[config.mk]
export PLATFORM = ihp-sg13g2
export DESIGN_NAME = rbe_engine_sequencer
export DESIGN_NICKNAME = d
export VERILOG_FILES = /design/src/rtl/rbe_engine_sequencer.sv
export SDC_FILE = /design/constraint.sdc
export NUM_CORES = 1
export LEC_CHECK = 0
export BUFFER_PORTS_ARGS = -buffer_cell sg13g2_buf_4
export CAP_MARGIN = 20
export CORE_MARGIN = 24
export CORE_UTILIZATION = 51
export CTS_CLUSTER_DIAMETER = 40
export DETAILED_ROUTE_END_ITERATION = 7
export PLACE_DENSITY = 0.78
export REMOVE_ABC_BUFFERS = 1
export SLEW_MARGIN = 10
export SYNTH_ARGS = -nofsm -noshare
export SYNTH_HDL_FRONTEND = slang
export SYNTH_SLANG_ARGS = --single-unit
[constraint.sdc]
create_clock -name clk_i -period 1.55 [get_ports clk_i]
set_clock_uncertainty 0.15 [all_clocks]
set_input_delay 0.31 -clock clk_i [delete_from_list [all_inputs] [get_ports clk_i]]
set_output_delay 0.31 -clock clk_i [all_outputs]
set_load 0.01 [all_outputs]
[src/rtl/rbe_engine_sequencer.sv]
// rbe_engine_sequencer: control FSM for one output tile of the engine core.
// The sequence is: clear the accumulators, load an activation tile, then stream
// weight bit-planes over the QA x QW bit loop for each Kin tile. An optional
// norm word follows. The block then waits until every column has accepted
// the output.
module rbe_engine_sequencer #(
  parameter int unsigned NR_COLUMN = 9,
  parameter int unsigned CNT_W     = 16,
  parameter int unsigned QMAX      = 8,
  localparam int unsigned QCFG_W   = $clog2(QMAX) + 1,
  localparam int unsigned IDX_W    = $clog2(QMAX)
) (
  input  logic                 clk_i,
  input  logic                 rst_i,
  input  logic                 clear_i,
  input  logic                 start_i,
  input  logic [CNT_W-1:0]     cfg_nb_kin_i,
  input  logic [QCFG_W-1:0]    cfg_qa_i,
  input  logic [QCFG_W-1:0]    cfg_qw_i,
  input  logic                 cfg_norm_en_i,
  input  logic                 act_valid_i,
  output logic                 act_ready_o,
  input  logic                 wgt_valid_i,
  output logic                 wgt_ready_o,
  input  logic                 norm_valid_i,
  output logic                 norm_ready_o,
  output logic                 out_valid_o,
  input  logic [NR_COLUMN-1:0] out_ready_i,
  output logic                 acc_clear_o,
  output logic                 acc_en_o,
  output logic [CNT_W-1:0]     kin_idx_o,
  output logic [IDX_W-1:0]     qa_idx_o,
  output logic [IDX_W-1:0]     qw_idx_o,
  output logic                 busy_o,
  output logic                 done_o
);

  typedef enum logic [2:0] {
    S_IDLE,
    S_CLR,
    S_LOAD,
    S_COMP,
    S_NORM,
    S_STREAM,
    S_DONE
  } state_t;

  state_t               state_q, state_d;
  logic [CNT_W-1:0]     kin_last_q, kin_q;
  logic [IDX_W-1:0]     qa_last_q, qw_last_q, qa_q, qw_q;
  logic                 norm_en_q;
  logic [NR_COLUMN-1:0] mask_q;

  logic act_hs, wgt_hs, norm_hs;
  logic qw_wrap, qa_wrap, kin_wrap, stream_full;

  // The last valid bit index: 0 means 1 bit; anything above QMAX clamps to QMAX bits.
  function automatic logic [IDX_W-1:0] bits_to_last(input logic [QCFG_W-1:0] v);
    if (v == '0)
      return '0;
    else if (v > QCFG_W'(QMAX))
      return IDX_W'(QMAX - 1);
    else
      return IDX_W'(v - QCFG_W'(1));
  endfunction

  assign act_hs      = act_valid_i & act_ready_o;
  assign wgt_hs      = wgt_valid_i & wgt_ready_o;
  assign norm_hs     = norm_valid_i & norm_ready_o;
  assign qw_wrap     = (qw_q == qw_last_q);
  assign qa_wrap     = (qa_q == qa_last_q);
  assign kin_wrap    = (kin_q == kin_last_q);
  assign stream_full = &(mask_q | out_ready_i);

  assign acc_en_o  = wgt_hs;
  assign kin_idx_o = kin_q;
  assign qa_idx_o  = qa_q;
  assign qw_idx_o  = qw_q;

  // Next-state selection; reset and clear override every transition.
  always_comb begin
    state_d = state_q;
    unique case (state_q)
      S_IDLE:   if (start_i) state_d = S_CLR;
      S_CLR:    state_d = S_LOAD;
      S_LOAD:   if (act_hs) state_d = S_COMP;
      S_COMP: begin
        if (wgt_hs && qw_wrap && qa_wrap) begin
          if (!kin_wrap)
            state_d = S_LOAD;
          else if (norm_en_q)
            state_d = S_NORM;
          else
            state_d = S_STREAM;
        end
      end
      S_NORM:   if (norm_hs) state_d = S_STREAM;
      S_STREAM: if (stream_full) state_d = S_DONE;
      S_DONE:   state_d = S_IDLE;
      default:  state_d = S_IDLE;
    endcase
    if (rst_i || clear_i) state_d = S_IDLE;
  end

  // State, loop counters, latched config, column mask, and registered control outputs.
  // The outputs are decoded from the next state. As a result, each one is valid in
  // the same cycle as the state it belongs to.
  always_ff @(posedge clk_i) begin
    if (rst_i || clear_i) begin
      state_q      <= S_IDLE;
      kin_q        <= '0;
      qa_q         <= '0;
      qw_q         <= '0;
      kin_last_q   <= '0;
      qa_last_q    <= '0;
      qw_last_q    <= '0;
      norm_en_q    <= 1'b0;
      mask_q       <= '0;
      act_ready_o  <= 1'b0;
      wgt_ready_o  <= 1'b0;
      norm_ready_o <= 1'b0;
      out_valid_o  <= 1'b0;
      acc_clear_o  <= 1'b0;
      busy_o       <= 1'b0;
      done_o       <= 1'b0;
    end else begin
      state_q      <= state_d;
      act_ready_o  <= (state_d == S_LOAD);
      wgt_ready_o  <= (state_d == S_COMP);
      norm_ready_o <= (state_d == S_NORM);
      out_valid_o  <= (state_d == S_STREAM);
      acc_clear_o  <= (state_d == S_CLR);
      busy_o       <= (state_d != S_IDLE);
      done_o       <= (state_d == S_DONE);

      unique case (state_q)
        S_IDLE: begin
          if (start_i) begin
            kin_last_q <= (cfg_nb_kin_i == '0) ? '0 : cfg_nb_kin_i - CNT_W'(1);
            qa_last_q  <= bits_to_last(cfg_qa_i);
            qw_last_q  <= bits_to_last(cfg_qw_i);
            norm_en_q  <= cfg_norm_en_i;
          end
        end
        S_CLR: begin
          kin_q <= '0;
          qa_q  <= '0;
          qw_q  <= '0;
        end
        S_COMP: begin
          if (wgt_hs) begin
            if (qw_wrap) begin
              qw_q <= '0;
              if (qa_wrap) begin
                qa_q <= '0;
                if (!kin_wrap) kin_q <= kin_q + CNT_W'(1);
              end else begin
                qa_q <= qa_q + IDX_W'(1);
              end
            end else begin
              qw_q <= qw_q + IDX_W'(1);
            end
          end
        end
        S_STREAM: begin
          if (stream_full)
            mask_q <= '0;
          else
            mask_q <= mask_q | out_ready_i;
        end
        default: ;
      endcase
    end
  end

endmodule

== After elaboration in Yosys (flattened, before gate mapping) ==
Cells that the tools add are included.
Widths: inputs -> output; s select.
Storage, ports and cells
  logic and storage cells: 87
  register bits after elaboration: 64
  output and inout bits: 30
Cells by class
  equality and inequality tests: 18
  bitwise gates (word level): 4
  reductions and logical operators: 14
  order comparisons: 2
  add/sub/neg operators: 6
  muxes and demuxes: 27
Operator list (count)
  $mux 16: 5
  $mux 3: 16
  $pmux 16 s2: 1
  $pmux 3 s6: 1
  $add 16x1->16 const B: 1
  $eq 16x16->1: 1
  $logic_not 16->1: 1
  $sub 16x1->16 const B: 1
  $eq 3x3->1 const B: 5
  $eq 3x2->1 const B: 4
  $pmux 3 s2: 2
  $mux 9: 1
  $or 9x9->9: 1
  $reduce_and 9->1: 1
  $gt 4x4->1 const B: 2
  $logic_not 4->1: 2
  $ne 2x2->1 const B: 4
  $add 3x1->3 const B: 2
  $eq 3x1->1 const B: 2
  $eq 3x3->1: 2
  $sub 3x1->3 const B: 2
  $reduce_and 5->1: 1
  $reduce_and 2->1: 2
  $and 1x1->1: 3
  7 further kinds: 8

== Longest topological paths before layout ==
Gate-level depths: netlist (run 1).
  depth after elaboration: 7
  gate-level depth with buffers: 8
  depth with buffers taken out: 7

== Least setup slack after synthesis (run 1) ==
OpenSTA, ideal clock, no wires.
  path type: input to register
  from: input port wgt_valid_i
  to: register kin_q[15] (netlist: kin_idx_o[15])
  path slack: 21 ps
  buffers on the path: 2
  data required time: 1274 ps
  data arrival time: 1253 ps
  stages on the path: 8
  cells stage by stage: nand2_1 > nor4_1 > and4_1 > a22oi_1 > buf_2 > buf_8 > or3_1 > a21oi_1
On the way
  word-level cells in the longest chain between the ends: 3
Ends and longest elaborated chain
  start: declaration: RTL line 23  | input logic wgt_valid_i,
  $and 1x1->1: RTL line 68  | assign wgt_hs = wgt_valid_i & wgt_ready_o;
  $ne 2x2->1 (no source line)
  $reduce_and 5->1 (no source line)
  end signal: assignment: RTL line 156  | if (!kin_wrap) kin_q <= kin_q + CNT_W'(1);
  end: declaration: RTL line 49  | logic [CNT_W-1:0] kin_last_q, kin_q;
No other way between the ends.
A chain may end at the register's enable or synchronous reset.

== Worst setup path after layout (run 1) ==
  from: register kin_q[14] (netlist: kin_idx_o[14])
  to: register kin_q[11] (netlist: kin_idx_o[11])
On the way
  word-level cells in the longest chain between the ends: 3
Ends and longest elaborated chain
  $eq 16x16->1: RTL line 72  | assign kin_wrap = (kin_q == kin_last_q);
  $ne 2x2->1 (no source line)
  $reduce_and 5->1 (no source line)
No other way between the ends.

==> flow_summary.yaml, run 1 <==
status:
  status: "finished, violations left"
  failed_checks: "fanout limit"
clocking:
  cts_tree: "done"
  clk_pin_slew_ps: 30
  cts_sinks: 64
  cts_root_buf: "buf_4"
  clock_path_buffers: 2
  numCtsBuffers: 17
  cts_htree_levels: 4
  clock_latency_ps: 330
worst_hold_path:
  hp-class: "in2reg"
logic_synthesis:
  ys_seq_elements: 64
  ys_types: 32
  avgSynthCellArea_um2: 16.2
  synth_comb_area_leader: "simple AND/OR/NAND/NOR gates"
  synth_area_leaders: "dfrbpq_1 (50%), xor2_1 (6.9%), o21ai_1 (5.9%), nor2_1 (5.1%), nand2_1 (4.4%)"
  synthesis.area_um2: 6320
  yosysTopAreaCellShare: 0.496
  synth_simple_gate_area_frac: 0.257
  ys_warn_count: 1
  synth_xor_area_frac: 0.0850
  yosysTopAreaCell: "dfrbpq_1"
  syn_inst: 391
  muxShareOfSynthArea: 0.00890
  ys_seq_area_frac: 0.496
  synth-compound-area-share: 0.122
floorplanning:
  initial_core_util: 0.539
  num_io_pins: 71
  die-area_um2: 25400
  taps: 0
  die_h_um: 159
  row_count: 28
  die_w_um: 159
  coreArea_um2: 11700
worst_setup_path:
  worstPathMaxFanout: 8
  end_kind: "flop"
  rrSetupSlack_ps: 20
  cp-start-kind: "flop"
  cp_data_required_time_ps: 1610
  critPathArrivalTime_ps: 1590
  worst-setup-path-type: "reg2reg"
sta:
  fmax_mhz: 655
  min_period_ps: 1530
  fin_hold_ws_ps: 17.2
  fin_tns_setup_ps: 0
  final_hold_viol_count: 0
  worst_pin_slew_ps: 391
  max_slew_margin: 0.844
  rsz0062_at_grt: "yes"
  timing.final.crit_share: 0.985
  drv_fanout: 1
  setup_viol: 0
  setup_slack_ps: 22.9
  maxSlewViolCount: 0
routing:
  ant_nets: 0
  drtPass1Iterations: 4
  vias: 3300
  viasPerCell: 5.49
  routed_wl_um: 13400
  route.detailed.drc: 0
  routedWlPerCell_um: 22.2
  first_iter_violations: 210
power:
  power_frac_clock: 0.324
  switching_share: 0.155
  power-per-cell-area_nw_per_um2: 425
  p_int_mw: 3.16
  seq_power_share: 0.610
  p_sw_mw: 0.580
  total_power_mw: 3.74
  max-vdd-ir-drop_mv: 4.67
  p_leak_nw: 240
  combPwrFrac: 0.066
global_routing:
  grt_util_all_layers: 0.0719
  antenna_found_initial: 0
  grt_start_max_net_pins: 17
  grt-ovfl-total: 0
  grt_pass1_wl_um: 21100
  grt_pass1_vias: 3382
placement:
  place_hpwl_um: 10900
  gp_congestion: 0.546
  place_area_um2: 8270
  numPortBuffers: 70
  placed_cells: 581
  pre_cts_ws_ps: -122
layout:
  nets: 644
  fin_util: 0.751
  num_antenna_cells: 0
  syn_to_final_growth_pct: 39.4
  fillers: 532
  fin_area_um2: 8810
  layoutNonFillerInstCount: 601
  drive_above_1_share: 0.205
run:
  cap_violations: 0
sequential cells by signal, indices dropped and copies added, names as in the netlist, 3 cells and up:
signal	count
kin_last_q	16
mask_q	9
state_q	3
qa_last_q	3
qw_last_q	3
qa_idx_o	3
qw_idx_o	3
kin_idx_o	16
metal layers:
metal,routed length [um],vias up,GRT usage
Metal1,-,1775,-
Metal2,7100,1466,0.181
Metal3,5930,59,0.114
Metal4,333,0,0
Metal5,0,-,0
power by group through the flow:
stage | logic, mW | registers (mW) | clock network, mW
detailed placement | 0.235 | 2.30 | 0
CTS | 0.240 | 2.28 | 1.24
global placement | 0.229 | 2.30 | 0
floorplan | 0.111 | 2.30 | 0
finish | 0.246 | 2.28 | 1.21
global route | 0.273 | 2.28 | 1.31
cell type report:
class / count / area, um2 / area share
timing repair buffer: 144 / 1680 / 0.191
tie: 64 / 464 / 0.0527
inverter: 9 / 49.0 / 0.00556
multi-input combinational: 303 / 3070 / 0.349
sequential: 64 / 3150 / 0.357
clock buffer: 17 / 392 / 0.0445
synthesized netlist by cell type:
cell type	number
a221oi_1	1
nor3_1	18
nand3b_1	2
or3_1	14
a21oi_1	28
nand4_1	5
dfrbpq_1	64
a22oi_1	11
nor2_1	44
nand2b_1	9
o21ai_1	41
mux2_2	1
nor2b_1	10
xor2_1	30
and3_1	3
or2_1	7
and4_1	3
buf_1	11
nor3_2	1
nand3_1	12
nor4_2	1
nand2_1	38
buf_8	2
inv_1	9
nand2_2	1
mux2_1	2
buf_2	1
nor4_1	10
and2_1	3
a21o_1	1
tiehi	1
xnor2_1	7
path summary, 6_finish.rpt:
kind,endpoint,from,depth (start not counted)
max,kin_idx_o[11]$_SDFFE_PP0P_,kin_idx_o[14]$_SDFFE_PP0P_,8
max reg2reg,kin_idx_o[11]$_SDFFE_PP0P_,kin_idx_o[14]$_SDFFE_PP0P_,8
min,kin_last_q[0]$_SDFFE_PP0P_,cfg_nb_kin_i[0],2
min reg2reg,kin_last_q[12]$_SDFFE_PP0P_,kin_last_q[12]$_SDFFE_PP0P_,2
repair_timing:
| item | 4_1_cts | 5_1_grt |
|---|---|---|
| pin swaps | 1 | 12 |
| setup buffers | 0 | 4 |
| hold buffers | 0 | 0 |
| setup endpoints to repair | 8 | 21 |
| resized for setup | 4 | 19 |
cells by family after synthesis:
family	after synthesis
XOR/XNOR	37
flip-flops	64
other	1
multiplexers	3
buffers and inverters	23
AO/OA/AOI/OAI	82
AND/OR/NAND/NOR	181
layout by cell type (no fill, tap or decap), drive strengths merged, types with 7 or more instances in the layout:
cell,count
nor2b,10
nand3,12
nor3,19
or2,7
nand2,39
o21ai,41
nor2,44
xor2,30
inv,9
tiehi,64
nand2b,9
or3,14
a22oi,11
dfrbpq,64
xnor2,7
nor4,11
buf,161
a21oi,28
critical path: stages, from the launching register on:
cell      delay (ps)
dfrbpq_1         200
xor2_1           110
nor4_1           160
nand4_1          220
a22oi_1          140
buf_4            140
buf_8             80
nand2b_1          70
mux2_1           150
No activity file was read; power rests on OpenSTA's default activity.
==> run 2: changes to the inputs <==
--- a/config.mk
+++ b/config.mk
@@ -8,10 +8,10 @@
 export BUFFER_PORTS_ARGS = -buffer_cell sg13g2_buf_4
 export CAP_MARGIN = 20
 export CORE_MARGIN = 24
-export CORE_UTILIZATION = 51
+export CORE_UTILIZATION = 55
 export CTS_CLUSTER_DIAMETER = 40
 export DETAILED_ROUTE_END_ITERATION = 7
-export PLACE_DENSITY = 0.78
+export PLACE_DENSITY = 0.8
 export REMOVE_ABC_BUFFERS = 1
 export SLEW_MARGIN = 10
 export SYNTH_ARGS = -nofsm -noshare
==> constraint.sdc (replaced) <==
create_clock -name clk_i -period 1.8 [get_ports clk_i]
set_clock_uncertainty 0.15 [all_clocks]
set_input_delay 0.36 -clock clk_i [delete_from_list [all_inputs] [get_ports clk_i]]
set_output_delay 0.36 -clock clk_i [all_outputs]
set_load 0.01 [all_outputs]
==> flow_summary.yaml, run 2 (synthesis results as in run 1) <==
status:
  status: "finished, violations left"
  failed_checks: "fanout limit"
routing:
  drtPass1Iterations: 4
  wl_metal2_um: 6770
  viasPerCell: 5.62
  route.detailed.drc: 0
  routedWlPerCell_um: 22.8
  top_layer_used: "Metal4"
  dr_wl_metal4_um: 392
  metal3WireLength_um: 5590
  first_iter_violations: 190
  ant_nets: 0
  routed_wl_um: 12700
  vias: 3140
sta:
  timing.final.crit_share: 0.934
  max_slew_margin: 0.854
  fin_hold_ws_ps: 47.6
  setup_slack_ps: 119
  fmax_mhz: 595
  worst_pin_slew_ps: 366
  maxSlewViolCount: 0
  rsz0062_at_grt: "no"
  final_hold_viol_count: 0
  drv_fanout: 1
  setup_viol: 0
  min_period_ps: 1680
clocking:
  clock_latency_ps: 330
  cts_sinks: 64
  cts_htree_levels: 4
  cts_root_buf: "buf_4"
  clock_path_buffers: 2
  cts_tree: "done"
  clk_pin_slew_ps: 30
  hold_buffers: 0
  cts_setup_buffers: 0
  cts_resized: 0
  numCtsBuffers: 17
worst_setup_path:
  cp_data_required_time_ps: 1860
  cp_cell_sequence: "xor2_1, nor4_1, nand4_1, a22oi_1, buf_4, buf_1, nand2b_1, mux2_1"
  end_kind: "flop"
  cp_slowest_cell: "dfrbpq_1"
  critPathArrivalTime_ps: 1740
  crit_buf_inv: 2
  cp-start-kind: "flop"
  slowest_delay_ps: 240
  crit_family: "simple AND/OR/NAND/NOR gates"
  worstPathMaxFanout: 8
  worst-setup-path-type: "reg2reg"
global_routing:
  grt_pass1_wl_um: 20500
  grt-ovfl-total: 0
  grt_util_all_layers: 0.0754
  grt_pass1_vias: 3262
  grt_start_max_net_pins: 17
  antenna_found_initial: 0
layout:
  drive_above_1_share: 0.166
  nets: 602
  syn_to_final_growth_pct: 31.2
  num_antenna_cells: 0
  layout_commonest_cell: "buf_4"
  layout_common_cells: "buf_4 (72), dfrbpq_1 (64), tiehi (64)"
power:
  p_leak_nw: 214
  power-per-cell-area_nw_per_um2: 388
  max-vdd-ir-drop_mv: 6.99
placement:
  place_hpwl_um: 10300
  numPortBuffers: 70
  gp_congestion: 0.525
  pre_cts_ws_ps: 52.3
floorplanning:
  die_h_um: 155
  num_io_pins: 71
  die_w_um: 155
  initial_core_util: 0.579
  coreArea_um2: 10900
  taps: 0
  die-area_um2: 24100
  row_count: 27
run:
  cap_violations: 0
worst_hold_path:
  hp-class: "in2reg"
## run 2: final cells by class
class                           instances  area [um2]
Timing Repair Buffer                  102        1260
Fill cell                             492        2630
Multi-Input combinational cell        303        2990
Sequential cell                        64        3140
Inverter                                9        49.0
Clock buffer                           17         392
Tie cell                               64         464
## run 2: power by group
| part | total (mW) | switching, mW | internal [mW] |
|---|---|---|---|
| registers | 1.96 | 0.0111 | 1.95 |
| logic | 0.199 | 0.106 | 0.0930 |
| clock network | 1.06 | 0.388 | 0.668 |
| total | 3.22 | 0.505 | 2.71 |
## run 2: final timing paths
| check | from | slack (ps) | cells after the start | to |
|---|---|---|---|---|
| hold reg to reg | kin_last_q[1]$_SDFFE_PP0P_ | 150 | 2 | kin_last_q[1]$_SDFFE_PP0P_ |
| setup reg to reg | kin_idx_o[5]$_SDFFE_PP0P_ | 120 | 8 | kin_idx_o[11]$_SDFFE_PP0P_ |
| hold / removal | cfg_norm_en_i | 50 | 3 | norm_en_q$_SDFFE_PP0P_ |
| setup / recovery | kin_idx_o[5]$_SDFFE_PP0P_ | 120 | 8 | kin_idx_o[11]$_SDFFE_PP0P_ |
## run 2: metrics by stage
step / area, um2 / cells / util / power, mW / setup TNS, ps
floorplan: 6640 / 440 / - / 2.08 / -1460
global placement: 7900 / 542 / 0.723 / 2.17 / 0
detailed placement: 7900 / 542 / 0.723 / 2.18 / 0
CTS: 8290 / 559 / 0.759 / 3.23 / 0
global route: 8290 / 559 / 0.759 / 3.32 / 0
finish: 8290 / 559 / 0.759 / 3.22 / 0
## run 2: layer usage
metal	vias up	GRT usage
Metal5	-	0
Metal4	0	0.000379
Metal3	84	0.117
Metal2	1370	0.193
Metal1	1686	-
## run 2: tightest hold or removal path, delay by kind of cell
kind                   cells  cell delay, ps
buffers and inverters      1              60
AO/OA/AOI/OAI              1              50
AND/OR/NAND/NOR            1              30
